<file path="src/rtl/vrev_pkg.sv">
// Shared types and helpers for the bit-reversal sharing arbiter.
package vrev_pkg;

  localparam int DEF_DATA_W = 8;

  typedef enum logic {
    SLOT_EMPTY = 1'b0,
    SLOT_FULL  = 1'b1
  } slot_e;

  function automatic int id_w(input int n);
    return $clog2(n);
  endfunction

  function automatic logic [DEF_DATA_W-1:0] bit_rev(input logic [DEF_DATA_W-1:0] d);
    logic [DEF_DATA_W-1:0] r;
    for (int i = 0; i < DEF_DATA_W; i++) r[i] = d[DEF_DATA_W-1-i];
    return r;
  endfunction

endpackage

</file>
<file path="src/rtl/bit_reverse_unit.sv">
// Purely combinational bit reversal: dout[i] = din[W-1-i].
module bit_reverse_unit #(
  parameter int W = 8
) (
  input  logic [W-1:0] din,
  output logic [W-1:0] dout
);

  for (genvar i = 0; i < W; i++) begin : g_rev
    assign dout[i] = din[W-1-i];
  end

endmodule

</file>
<file path="src/rtl/vrev_share_arbiter.sv">
// Round-robin share of one bit-reversal datapath among NUM_REQ valid/ready
// requesters, with a single registered, id-tagged response slot.
module vrev_share_arbiter
  import vrev_pkg::*;
#(
  parameter  int NUM_REQ = 4,
  parameter  int DATA_W  = DEF_DATA_W,
  parameter  int CNT_W   = 16,
  localparam int ID_W    = id_w(NUM_REQ)
) (
  input  logic                      clk,
  input  logic                      rst_n,
  input  logic [NUM_REQ-1:0]        req_valid,
  input  logic [NUM_REQ*DATA_W-1:0] req_data,
  output logic [NUM_REQ-1:0]        req_ready,
  output logic                      rsp_valid,
  output logic [DATA_W-1:0]         rsp_data,
  output logic [ID_W-1:0]           rsp_id,
  input  logic                      rsp_ready,
  output logic                      busy,
  output logic [CNT_W-1:0]          xfer_cnt
);

  slot_e            slot;
  logic [ID_W-1:0]  rr_ptr;
  logic [ID_W-1:0]  grant_idx;
  logic             grant_found;
  logic             can_accept;
  logic             accept;
  int               cand;
  logic [DATA_W-1:0] req_words [NUM_REQ];
  logic [DATA_W-1:0] rev_out;

  for (genvar k = 0; k < NUM_REQ; k++) begin : g_unpack
    assign req_words[k] = req_data[k*DATA_W +: DATA_W];
  end

  assign rsp_valid  = (slot == SLOT_FULL);
  assign can_accept = !rsp_valid || rsp_ready;
  assign accept     = grant_found && can_accept;
  assign busy       = rsp_valid || (|req_valid);

  // Search starts one past the last winner so the previous grantee goes last.
  always_comb begin
    // NOTE: every variable gets a default before any conditional write, otherwise a latch is inferred.
    grant_found = 1'b0;
    grant_idx   = '0;
    cand        = 0;
    for (int i = 1; i <= NUM_REQ; i++) begin
      cand = (int'(rr_ptr) + i) % NUM_REQ;
      if (!grant_found && req_valid[ID_W'(cand)]) begin
        grant_found = 1'b1;
        grant_idx   = ID_W'(cand);
      end
    end
  end

  always_comb begin
    req_ready = '0;
    if (accept) req_ready[grant_idx] = 1'b1;
  end

  bit_reverse_unit #(.W(DATA_W)) u_rev (
    .din  (req_words[grant_idx]),
    .dout (rev_out)
  );

  // An accept overrides a drain in the same cycle, keeping the slot FULL.
  always_ff @(posedge clk or negedge rst_n) begin
    if (!rst_n) begin
      // NOTE: sequential state uses non-blocking assignments so every register samples pre-edge values.
      slot     <= SLOT_EMPTY;
      rsp_data <= '0;
      rsp_id   <= '0;
      rr_ptr   <= ID_W'(NUM_REQ-1);
      xfer_cnt <= '0;
    end else if (accept) begin
      slot     <= SLOT_FULL;
      rsp_data <= rev_out;
      rsp_id   <= grant_idx;
      rr_ptr   <= grant_idx;
      if (xfer_cnt != '1) xfer_cnt <= xfer_cnt + 1'b1;
    end else if (rsp_valid && rsp_ready) begin
      slot <= SLOT_EMPTY;
    end
  end

endmodule

</file>
<file path="config.mk">
export PLATFORM = asap7
export DESIGN_NAME = vrev_share_arbiter
export DESIGN_NICKNAME = d
export VERILOG_FILES = /design/src/rtl/vrev_pkg.sv /design/src/rtl/bit_reverse_unit.sv /design/src/rtl/vrev_share_arbiter.sv
export SDC_FILE = /design/constraint.sdc
export NUM_CORES = 1
export LEC_CHECK = 0
export BUFFER_PORTS_ARGS = -buffer_cell BUFx4_ASAP7_75t_R
export CORE_ASPECT_RATIO = 1.2
export CORE_UTILIZATION = 55
export CORNER = WC
export DETAILED_ROUTE_END_ITERATION = 8
export GPL_ROUTABILITY_DRIVEN = 1
export PLACE_DENSITY = 0.89
export SLEW_MARGIN = 20
export SYNTH_ARGS = -nofsm -noshare
export SYNTH_HDL_FRONTEND = slang
export SYNTH_HIERARCHICAL = 1
export SYNTH_MINIMUM_KEEP_SIZE = 0
export SYNTH_SLANG_ARGS = --single-unit
</file>
<file path="constraint.sdc">
# times in ps, capacitances in fF
create_clock -name clk -period 1380 [get_ports clk]
set_input_delay 69 -clock clk [delete_from_list [all_inputs] [get_ports clk]]
set_output_delay 69 -clock clk [all_outputs]
set_load 1 [all_outputs]
</file>
Word level (Yosys, flattened, before mapping)
Index checks and enable logic that the tools add are counted.
{ "word_totals": {"elab_cells": 62, "output_inout_bits": 32, "regBits": 29, "input_bits": 39} }
{ "op_classes": {"eq_ne": 1, "reduce_logical": 15, "magnitude_cmp": 7, "bitwise_logic": 1, "n_addsub": 5, "muxes": 28} }
{ "op_table": {"columns": ["operator", "n"], "rows": [
  ["adder 16 x 1 -> 16 bit, second input constant", 1],
  ["binary-select mux 8 bit (select 2 bit)", 1],
  ["less-than comparator 2 x 4 -> 1 bit, second input constant", 4],
  ["two-way mux 8 bit", 2],
  ["!= test 16 bit, second input constant", 1],
  ["two-way mux 1 bit", 15],
  ["binary-select mux 1 bit (select 2 bit)", 4],
  ["two-way mux 2 bit", 4],
  ["logical AND 1 bit", 6],
  ["adder 2 x 1 -> 2 bit, second input constant", 2],
  ["adder 2 bit, second input constant", 2],
  ["logical NOT 1 bit", 4],
  ["two-way mux 4 bit", 1],
  ["OR reduction 4 bit", 1],
  [">= comparator 3 bit, second input constant", 1],
  ["less-than comparator 2 x 3 -> 1 bit, second input constant", 1],
  ["NOT 2 -> 3 bit", 1],
  ["demux 1 bit (select 2 bit)", 1],
  [">= comparator 2 x 1 -> 1 bit, second input constant", 1],
  ["logical OR 1 bit", 2],
  ["AND reduction 2 bit", 1],
  ["nonzero test 2 bit", 1]
]} }

Longest topological paths before layout
Gate-level depths: netlist (run 1).
{ "logic_depth": {"depth_word": 19, "ltp_mapped": 9, "depth_no_buf": 7} }

Hierarchy
Netlist (run 1), hierarchy kept.
{ "modules_own_cells": {"columns": ["module", "area_per_inst_um2", "seq_area_each_um2", "cells_each", "n_inst"], "rows": [
  ["vrev_share_arbiter", 27.425, 10.993, 210, 1],
  ["bit_reverse_unit", 0.583, 0.000, 8, 1]
]} }

Least setup slack after synthesis (run 1)
No wires, ideal clock.
{ "synth_timing": {"path_type": "flip-flop to flip-flop", "start": "register xfer_cnt[1]", "end": "register xfer_cnt[14]", "synth_period_minus_slack_ps": 461.0, "arrival_time_ps": 420.0, "slack_ps": 919.0, "t_required_ps": 1338.9, "path_buffers": 1, "setup_time_ps": 41.1, "stages_incl_launch_ff": 7, "cell_sequence": "DFFASRHQNx1 OR4x1 OR3x1 OR5x1 BUFx6f AND2x4 AOI22x1"} }
{ "synth_via": {"elab_chain_cells": 2, "word_cells_on_any_way": 3, "cone_classes": "1 x add/sub; 1 x eq/ne; 1 x reduce/logical"} }
{ "synth_rtl": {"columns": ["item", "line_no", "text"], "rows": [
  ["from (decl)", "vrev_share_arbiter.sv:21", "output logic [CNT_W-1:0] xfer_cnt"],
  ["from (signal assigned)", "vrev_share_arbiter.sv:82", "if (xfer_cnt != '1) xfer_cnt <= xfer_cnt + 1'b1;"],
  ["parallel branches: the longest is 2 deep, another holds adder 16 x 1 -> 16 bit", null, null]
]} }
Parallel ways; which one is timed is not known.
A chain may end at the register's enable or synchronous reset.

Final worst setup path (run 1)
{ "layout_timing": {"start": "register rr_ptr[0]", "end": "output req_ready[2]"} }
{ "layout_via": {"elab_chain_cells": 19, "word_cells_on_any_way": 37, "cone_classes": "4 x add/sub; 2 x order compare; 23 x mux; 8 x reduce/logical"} }
{ "layout_rtl": {"columns": ["item", "line_no", "text"], "rows": [
  ["from (decl)", "vrev_share_arbiter.sv:25", "logic [ID_W-1:0] rr_ptr;"],
  ["from (signal assigned)", "vrev_share_arbiter.sv:75", "rr_ptr <= ID_W'(NUM_REQ-1);"],
  ["from (signal assigned)", "vrev_share_arbiter.sv:81", "rr_ptr <= grant_idx;"],
  ["adder 2 x 1 -> 2 bit", "vrev_share_arbiter.sv:50", "cand = (int'(rr_ptr) + i) % NUM_REQ;"],
  ["binary-select mux 1 bit (select 2 bit)", "vrev_share_arbiter.sv:51", "if (!grant_found && req_valid[ID_W'(cand)]) begin"],
  ["two-way mux 1 bit (not written as such) (2 in series)", "vrev_share_arbiter.sv:51", null],
  ["two-way mux 1 bit", "vrev_share_arbiter.sv:51", null],
  ["logical NOT 1 bit", "vrev_share_arbiter.sv:51", null],
  ["logical AND 1 bit", "vrev_share_arbiter.sv:51", null],
  ["two-way mux 1 bit", "vrev_share_arbiter.sv:51", null],
  ["logical NOT 1 bit", "vrev_share_arbiter.sv:51", null],
  ["(+2 left out)", null, null],
  ["logical NOT 1 bit", "vrev_share_arbiter.sv:51", null],
  ["logical AND 1 bit", "vrev_share_arbiter.sv:51", null],
  ["two-way mux 2 bit", "vrev_share_arbiter.sv:51", null],
  ["less-than comparator 2 x 3 -> 1 bit (not written as such) / >= comparator 2 x 1 -> 1 bit (equally long branches)", "vrev_share_arbiter.sv:60", "if (accept) req_ready[grant_idx] = 1'b1;"],
  ["logical AND 1 bit (not written as such)", "vrev_share_arbiter.sv:60", null],
  ["two-way mux 1 bit (not written as such)", "vrev_share_arbiter.sv:60", null],
  ["demux 1 bit (select 2 bit)", "vrev_share_arbiter.sv:60", null],
  ["two-way mux 4 bit (*)", "vrev_share_arbiter.sv:60", null],
  ["to (decl)", "vrev_share_arbiter.sv:15", "output logic [NUM_REQ-1:0] req_ready,"]
]} }
Every way passes the cells marked *; elsewhere a longest branch is shown, timed or not. The select of a mux whose other input is x is not followed.

==> metrics, run 1 <==
status=complete, no violations; gpl congestion=0.523; I/O Buffers=70; total power=0.0961 mW; Hold WC Path Type=in2async; min Tclk post-route=578 ps; leading cell type in the layout, fill and taps excluded=BUFx4; WL M4=61 µm; Cell Int Power=0.0644 mW; Ant. Diodes=0; DP HPWL=446 µm; worst-path cell chain=AO22x1, AO32x1, NOR2x1, AND3x1, BUFx4; RSZ-0062 raised after global routing=false; Yosys warnings=33; syn avg cell area=0.128 µm²; CP Max Fanout=11; reg2reg start=xfer_cnt[0]; Die W=8.51 µm; final WL=551 µm; Synth cell types=29; DRT M2 WL=178 µm; Max-Cap Viols=0; setup tns final=0 ps; Combinational Power Share=48.4%; most frequent cells in the layout=BUFx4, INVx1, AND2x2; Slew @ Worst Pin=152 ps; clock buffer count from CTS=5; TritonRoute pass-1 iters=2; Nets=346; grt ovf=0; Net Sw Power=0.0313 mW; ANT nets after route=0; Power Density=2550 mW/mm²; TritonCTS clock tree=built; Setup crit end=req_ready[2]; clock group share of total power=16.2%; Reg area=11.0 µm²; routed via count=2,122; root buffer cell=BUFx2; footprint of the multi-input gates=14.1 µm²; Rel. slew slack=52.4%; Setup crit end kind=primary output; fmax=1730 MHz; M3 Routed Length=260 µm; Synth Instances=218; Worst path max stage delay=122 ps; share of layout cells above drive strength 1=44.2%; Post-CTS Repair Setup Buffers=0; Initial DRC Count=19; sequential share of the synthesized area=39.3%; # clock sinks=29; Die H=9.82 µm; Crit-path slowest cell=DFFASRHQNx1; H-tree Lvls=2; Worst EP arrival=509 ps; Seq cells post-synth=29; vias in the first global route=2,088; first-pass GRT wire length=909 µm; Max clock buf depth=2; Layout Skew=7.35 ps; Switching Fraction=32.6%; reg2reg setup slack=869 ps; final number of hold-violating endpoints=0; CP startpoint kind=flip-flop; pin count of the biggest net entering global routing=30; mapped cell area=28.0 µm²; WL/cell=1.51 µm; overall global routing resource usage=8.62%; Top Metal Used=M5; layout filler cell count=255; Crit path required time=1311 ps; worst r2r dst=xfer_cnt[4]; crit share post-route=41.9%; starting density of the core=57.2%; drt via density=5.83; DIE AREA=83.6 µm²; CP Class=reg2out; core footprint=49.0 µm²; DRC violation count after routing=0; Area growth syn-to-layout=34.6%; worst skew pair latency=75 ps; Max Slew Vio Count=0; Max IR drop VDD=0.000560 V; final setup vio count=0; total I/O pin count=71; Clock transition at path regs=43 ps; Critical Path Start=rr_ptr[0]; cells on worst reg2reg path=5; row count=28; Pleak=401 nW; Seq pwr share=35.4%
[area by class of cell]
| cell class | instances | share of cell area [%] |
|---|---|---|
| Clock buffer | 8 | 2.44 |
| Tap cell | 56 | 4.33 |
| Timing Repair Buffer | 72 | 19.3 |
| Inverter | 35 | 4.06 |
| Sequential cell | 29 | 29.2 |
| Tie cell | 29 | 3.37 |
| Multi-Input combinational cell | 135 | 37.3 |
[Yosys cell counts (all sizes together)]
master / instances / area [µm²]
NAND2: 1 / 0.0875
XNOR2: 13 / 2.22
INV: 35 / 1.53
OA21: 11 / 1.12
AOI22: 1 / 0.146
NOR2: 7 / 0.612
OR2: 4 / 0.350
NOR3: 1 / 0.160
OR5: 1 / 0.117
AO21: 17 / 1.49
AO211: 1 / 0.233
OAI21: 4 / 0.467
AOI21: 2 / 0.233
OR3: 8 / 0.700
OR4: 10 / 1.02
DFFASRHQN: 29 / 11.0
AND4: 5 / 0.510
AND3: 10 / 0.889
OA211: 1 / 0.117
AO22: 2 / 0.262
BUF: 18 / 1.39
AND2: 34 / 3.03
AO32: 1 / 0.117
AOI211: 1 / 0.175
TIEHI: 1 / 0.0437
[repair_timing]
item / CTS / global route
hold buffers: 0 / 1
hold endpoints to repair: 0 / 3
gates resized for setup: 0 / 0
[registers in the layout, summed over array words and instances (netlist names)]
name	flops
rsp_valid	1
rr_ptr	2
rsp_id	2
rsp_data	8
xfer_cnt	16
[per-stage QoR]
step	util [%]	instance area (µm²)	instances	hold slack, ps	setup WS (ps)
4_1_cts	76.8	37.6	363	4.02	799
6_report	76.9	37.7	364	25.3	802
2_1_floorplan	-	29.2	246	26.2	919
5_1_grt	76.9	37.7	364	22.1	775
3_3_place_gp	74.9	36.7	355	84.3	883
3_5_place_dp	74.9	36.7	355	84.5	877
[worst min-delay path by stage]
stage | to | slack (ps) | cells after the start
2_1_floorplan | rr_ptr[0] | 26 | 0
3_3_place_gp | rsp_id[1] | 84 | 1
3_5_place_dp | rsp_id[1] | 85 | 1
4_1_cts | xfer_cnt[6] | 4 | 1
5_1_grt | xfer_cnt[3] | 22 | 2
6_report | xfer_cnt[3] | 25 | 2
[critical path: cells and delay by family (launching register included)]
family                 cells  cell delay, ps
and+or+nand+nor            2             140
buffers and inverters      1              37
AOI/OAI and AO/OA          2             135
DFF                        1             122
[cells by family (layout without fill, tap and decap cells)]
kind of cell | count (synthesis) | count (layout) | share of synthesized area, %
and+or+nand+nor | 81 | 81 | 26.7
other | 1 | 29 | 0.156
DFF | 29 | 29 | 39.3
xor gates and xnor gates | 13 | 13 | 7.91
AOI/OAI and AO/OA | 41 | 41 | 15.6
buffers and inverters | 53 | 115 | 10.4
[per-layer routing]
metal	vias to the layer above	global-route usage [%]
M2	1092	16.8
M1	835	-
M5	0	5.89
M3	144	15.9
M7	-	0
M4	51	4.27
M6	0	0
[power by group through the flow]
stage / clock network (mW) / registers, mW / logic, mW
final: 0.0156 / 0.0341 / 0.0465
after global routing: 0.0163 / 0.0346 / 0.0488
after CTS: 0.0156 / 0.0341 / 0.0467
after detailed placement: 0 / 0.0346 / 0.0465
after global placement: 0 / 0.0344 / 0.0460
after floorplan: 0 / 0.0337 / 0.0327
Power figures use the tool's default switching activity.
==> run 2, diff against run 1 <==
--- a/config.mk
+++ b/config.mk
@@ -5,13 +5,14 @@
 export SDC_FILE = /design/constraint.sdc
 export NUM_CORES = 1
 export LEC_CHECK = 0
+export ABC_AREA = 1
 export BUFFER_PORTS_ARGS = -buffer_cell BUFx4_ASAP7_75t_R
 export CORE_ASPECT_RATIO = 1.2
-export CORE_UTILIZATION = 55
+export CORE_UTILIZATION = 50
 export CORNER = WC
 export DETAILED_ROUTE_END_ITERATION = 8
 export GPL_ROUTABILITY_DRIVEN = 1
-export PLACE_DENSITY = 0.89
+export PLACE_DENSITY = 0.82
 export SLEW_MARGIN = 20
 export SYNTH_ARGS = -nofsm -noshare
 export SYNTH_HDL_FRONTEND = slang
==> constraint.sdc (replaced) <==
# times in ps, capacitances in fF
create_clock -name clk -period 530 [get_ports clk]
set_input_delay 26.5 -clock clk [delete_from_list [all_inputs] [get_ports clk]]
set_output_delay 26.5 -clock clk [all_outputs]
set_load 1 [all_outputs]
==> metrics, run 2 <==
Top Registers=xfer_cnt (16), rsp_data (8); Synth Instances=310 (+42%); DIE AREA=111 µm² (+33%); most common cell in the netlist=INVx1; core footprint=70.9 µm² (+45%); Crit-path slowest cell=DFFASRHQNx1; Yosys warnings=33 (unchanged); syn avg cell area=0.117 µm² (-8.8%); Worst path max stage delay=108 ps (-14 ps); sequential share of the synthesized area=30.3% (-9.0 points); Initial DRC Count=39 (+20); CP Max Fanout=5 (-6); final number of hold-violating endpoints=0 (unchanged); share of layout cells above drive strength 1=39.5% (-4.7 points); Reg area=11.0 µm² (unchanged); pin count of the biggest net entering global routing=28 (-6.7%); Rel. slew slack=42.3% (-10 points); max reg flops=16 (unchanged); ANT nets after route=0 (unchanged); min Tclk post-route=543 ps; total I/O pin count=71 (unchanged); Max IR drop VDD=0.00371 V (+560%); Ant. Diodes=0 (unchanged); Clock transition at path regs=43 ps (about the same); mapped cell area=36.3 µm² (+30%); worst skew pair latency=74 ps (about the same); fmax=1840 MHz; top cells by area, synth=DFFASRHQNx1, AOI21x1, OAI21x1, INVx1, NOR2x1; final WL=747 µm (+36%); gpl congestion=0.527 (+0.82%); Finished Core Util=71.2% (-5.8 points); H-tree Lvls=2 (unchanged); top_reg_cell synth=DFFASRHQNx1; layout filler cell count=371 (+45%); hold slack=4.27 ps (-21.0 ps); crit-path most repeated cell=NOR2x2; drt via density=5.59 (-4.2%); routed via count=2,827 (+33%); Max clock buf depth=2 (unchanged); dpl ws=-2.26 ps (-879 ps); Nets=476 (+38%); Area growth syn-to-layout=38.8%; TritonCTS clock tree=built; TritonRoute pass-1 iters=3 (+1); status=finished, violations left; delay-heaviest family, CP=simple AND/OR/NAND/NOR gates; Pleak=583 nW (+45%); CP Class=reg2out; I/O Buffers=70 (unchanged); Crit path required time=503 ps (-807 ps); vias in the first global route=2,825 (+35%); Placed Area=46.3 µm² (+26%); Buf/Inv on CP=3 (+2); grt ovf=0 (unchanged); # clock sinks=29 (unchanged); first-pass GRT wire length=1.26 mm (+38%); total power=0.517 mW (+440%); Hold WC Path Type=in2async; Max Slew Vio Count=0 (unchanged); Slew @ Worst Pin=185 ps (+32.5 ps); WL/cell=1.48 µm (-2.5%); Die W=9.78 µm (+15%); row count=34 (+21%); top cell type's share of synthesized area=30.3% (-9.0 points); RSZ-0062 raised after global routing=true; clock buffer count from CTS=5 (unchanged); failing checks=negative setup slack; ys async rst share=100% (unchanged); root buffer cell=BUFx2; leading cell type in the layout, fill and taps excluded=BUFx4; DRC violation count after routing=0 (unchanged); Layout Skew=5.72 ps (-1.64 ps); DP HPWL=557 µm (+25%); Worst EP arrival=516 ps (+7 ps); worst-path cell chain=BUFx3, NOR2x2, NOR2x2, NAND2x2, NOR2x2, NAND2x1, OR2x2, NAND2x2, INVx3, AND3x1, BUFx4f; footprint of the multi-input gates=21.1 µm² (+50%); Power Density=10,200 mW/mm² (+300%); most frequent cells in the layout=BUFx4, INVx1, AOI21x1; Seq cells post-synth=29 (unchanged); starting density of the core=51.3% (-5.9 points); overall global routing resource usage=8.66% (+0.049 points); Synth area leader=DFFASRHQNx1; CP startpoint kind=flip-flop; final setup vio count=11 (+11); Max-Cap Viols=0 (unchanged); Final Worst Setup Slack=-12.8 ps (-814 ps); Setup crit end kind=primary output; Synth cell types=28 (-3.4%); most flop-heavy register=xfer_cnt; Commonest cells post-synth=INVx1, AOI21x1, NOR2x1; post-route cell area=50.4 µm² (+34%); crit share post-route=102%; Die H=11.3 µm (+15%)
## run 2: path summary, 6_finish.rpt
path,from,end,slack [ps],cells after the start
setup reg to reg,rr_ptr[0],rsp_data[3],-9,14
max in group asynchronous,rst_n,rsp_data[3],393,5
min in group clk,rsp_ready,rsp_valid,13,4
setup / recovery,rr_ptr[0],req_ready[1],-13,11
hold / removal,rst_n,rr_ptr[1],4,4
hold reg to reg,rsp_id[1],rsp_id[1],84,1
## run 2: kinds of logic (layout without fill, tap and decap cells)
group,after synthesis,after routing,synth area share [%]
AO/OA/AOI/OAI,90,90,27.2
AND/OR/NAND/NOR,89,89,23.2
other,1,29,0.120
XOR/XNOR,13,13,5.78
buffers and inverters,88,188,13.4
flip-flops,29,29,30.3
## run 2: repair_timing
| action | in CTS | in global routing |
|---|---|---|
| endpoints found under the hold margin | 30 | 0 |
| resized for setup | 28 | 0 |
| cloned | 2 | 0 |
| hold buffers | 6 | 0 |
| pin swaps | 15 | 5 |
| setup buffers | 12 | 8 |
| endpoints found under the setup margin | 11 | 12 |
## run 2: through the flow
stage,TNS (ps),instances
global route,-276,506
floorplan,0,338
global placement,0,470
finish,-87.9,506
CTS,-49.5,498
detailed placement,-2.57,470
## run 2: area by class of cell
cell class	count	share of cell area, %
Clock buffer	8	1.82
Inverter	69	6.24
Multi-Input combinational cell	192	41.8
Sequential cell	29	21.8
Tap cell	68	3.93
Tie cell	29	2.51
Timing Repair Buffer	111	21.8
## run 2: report_power, final
group	leakage (nW)	switching (mW)	internal (mW)	total (mW)
Clock	15.6	0.0175	0.0235	0.0410
Combinational	500	0.208	0.184	0.393
Sequential	67.3	0.0142	0.0687	0.0829
## run 2: worst register-to-register path, stage by stage (launching register included)
cell and delay, ps:
DFFASRHQNx1 108, BUFx3 50, NOR2x2 23, NOR2x2 26, NAND2x2 32, NOR2x2 22, NAND2x1 28, BUFx3 34
NAND2x2 17, BUFx2 38, BUFx12f 33, AOI21x1 28, OAI21x1 20, NAND2x1 24, AO21x1 28
## run 2: layer usage
layer | vias up | wire, µm | part of all wire, % | track usage, %
M7 | - | 0 | 0 | 0
M6 | 0 | 0 | 0 | 0
M5 | 0 | 23 | 3.1 | 2.26
M4 | 34 | 70 | 9.4 | 3.95
M3 | 147 | 396 | 53 | 18.4
M2 | 1487 | 257 | 34 | 17.5
M1 | 1159 | - | - | -
==> run 3, diff against run 2 <==
==> constraint.sdc (replaced) <==
# times in ps, capacitances in fF
create_clock -name clk -period 530 [get_ports clk]
set_input_delay 53 -clock clk [delete_from_list [all_inputs] [get_ports clk]]
set_output_delay 53 -clock clk [all_outputs]
set_load 1 [all_outputs]
==> metrics, run 3 (synthesis results as in run 2) <==
Top Registers=xfer_cnt (16), rsp_data (8); root buffer cell=BUFx2; Final Worst Setup Slack=-43.0 ps (-30.2 ps); leading cell type in the layout, fill and taps excluded=BUFx4; Nets=471 (-1.1%); total I/O pin count=71 (unchanged); worst skew pair latency=73 ps (about the same); DIE AREA=111 µm² (unchanged); WL/cell=1.36 µm (-7.9%); Die W=9.78 µm (unchanged); most frequent cells in the layout=BUFx4, INVx1, AOI21x1; I/O Buffers=70 (unchanged); TritonRoute pass-1 iters=3 (unchanged); Setup crit end kind=primary output; CP Max Fanout=3 (-2); Crit path required time=477 ps (-26 ps); Initial DRC Count=34 (-13%); RSZ-0062 raised after global routing=true; drt via density=5.53 (-1.0%); Max clock buf depth=2 (unchanged); ANT nets after route=0 (unchanged); Ant. Diodes=0 (unchanged); fmax=1750 MHz (-5.3%); vias in the first global route=2,826 (+0.035%); clock buffer count from CTS=5 (unchanged); overall global routing resource usage=8.18% (-0.48 points); Reg area=11.0 µm² (unchanged); starting density of the core=51.3% (unchanged); share of layout cells above drive strength 1=38.0% (-1.5 points); gpl congestion=0.537 (+1.9%); first-pass GRT wire length=1.21 mm (-4.0%); Max IR drop VDD=0.00445 V (+20%); cells on worst reg2reg path=15 (+1); grt ovf=0 (unchanged); Max-Cap Viols=0 (unchanged); CP startpoint kind=flip-flop; footprint of the multi-input gates=20.9 µm² (-1.1%); routed via count=2,765 (-2.2%); Die H=11.3 µm (unchanged); failing checks=negative setup slack; core footprint=70.9 µm² (unchanged); layout filler cell count=386 (+4.0%); Pleak=568 nW (-2.6%); final WL=680 µm (-9.0%); crit share post-route=108% (+5.7 points); min Tclk post-route=573 ps (+30.2 ps); CP Class=reg2out; final setup vio count=22 (+11); Rel. slew slack=65.3% (+23 points); DP HPWL=561 µm (+0.65%); pin count of the biggest net entering global routing=30 (+7.1%); row count=34 (unchanged); reg2reg setup slack=-26 ps (-17 ps); Max Slew Vio Count=0 (unchanged); Area growth syn-to-layout=36.2%; TritonCTS clock tree=built; final number of hold-violating endpoints=0 (unchanged); Finished Layout Cells=500 (-1.2%); Power Density=9970 mW/mm² (-2.7%); most flop-heavy register=xfer_cnt; Worst EP arrival=520 ps (+4 ps); DRC violation count after routing=0 (unchanged); H-tree Lvls=2 (unchanged); Hold WC Path Type=in2async; max reg flops=16 (unchanged); Layout Skew=7.95 ps (+2.23 ps); hold slack=12.1 ps (+7.86 ps); reg2reg start=rr_ptr[0]; Slew @ Worst Pin=111 ps (-73.7 ps); status=finished, violations left; # clock sinks=29 (unchanged); worst r2r dst=rsp_data[5]; Clock transition at path regs=44 ps (about the same); post-placement cell count=475 (+1.1%)
-- run 3: cell types whose count changed in the layout (fill, tap and decap cells not counted), sizes merged --
cell	delta
BUF	-6
-- run 3: layout make-up --
class | count | area share, %
tie cells | 29 | 2.56
multi-input cells | 192 | 42.2
well taps | 68 | 4.01
repair buffers | 106 | 21.5
clock buffers | 7 | 1.24
flip-flops and latches | 29 | 22.2
inverters | 69 | 6.28
-- run 3: worst max-delay path by stage --
stage | startpoint | end | slack (ps) | cells after the start
finish | rr_ptr[0] | req_ready[1] | -43 | 13
global route | rr_ptr[0] | req_ready[1] | -67 | 13
CTS | rr_ptr[0] | req_ready[1] | -47 | 13
detailed placement | rr_ptr[0] | rsp_data[5] | 10 | 13
global placement | rr_ptr[0] | req_ready[0] | 15 | 12
floorplan | rr_ptr[0] | rsp_data[1] | 1 | 14
-- run 3: report_power, final --
group,internal [mW],switching (mW),total (mW),leakage (nW)
Sequential,0.0687,0.0140,0.0828,67.3
Combinational,0.181,0.199,0.381,491
Clock,0.0139,0.0158,0.0297,8.96
Total,0.264,0.229,0.493,568
-- run 3: through the flow --
stage | cell area (µm²) | total power, mW | setup TNS, ps | util, % | setup WS, ps
after floorplan | 37.6 | 0.377 | 0 | - | 1.12
after global placement | 46.7 | 0.425 | 0 | 65.9 | 14.9
after detailed placement | 46.7 | 0.429 | 0 | 65.9 | 9.67
after CTS | 48.7 | 0.485 | -250 | 68.7 | -47.4
after global routing | 49.5 | 0.518 | -881 | 69.8 | -67.4
final | 49.5 | 0.493 | -399 | 69.8 | -43.0
-- run 3: worst max-delay path, cell delays in order (launching register included) --
cell and delay [ps]:
DFFASRHQNx1 110, BUFx3 49, INVx4 19, NAND2x2 17, NAND2x1 20, NOR2x1 25
NOR2x1 26, NAND2x1 21, BUFx3 33, NAND2x2 19, NAND2x2 22, INVx1 17
AND3x1 41, BUFx4f 28
-- run 3: what timing repair did --
action / in CTS / in global routing
hold buffers: 2 / 0
setup buffers: 7 / 8
gates resized for setup: 17 / 5
cloned: 0 / 1
hold endpoints to repair: 28 / 0
pin swaps: 9 / 4
endpoints found under the setup margin: 4 / 22
-- run 3: per-layer routing --
layer,vias up,track usage (%),wire length [µm]
M1,1148,-,-
M2,1440,17.2,248
M3,141,17.3,347
M4,36,3.22,61
M5,0,2.02,23
M6,0,0,0
M7,-,0,0
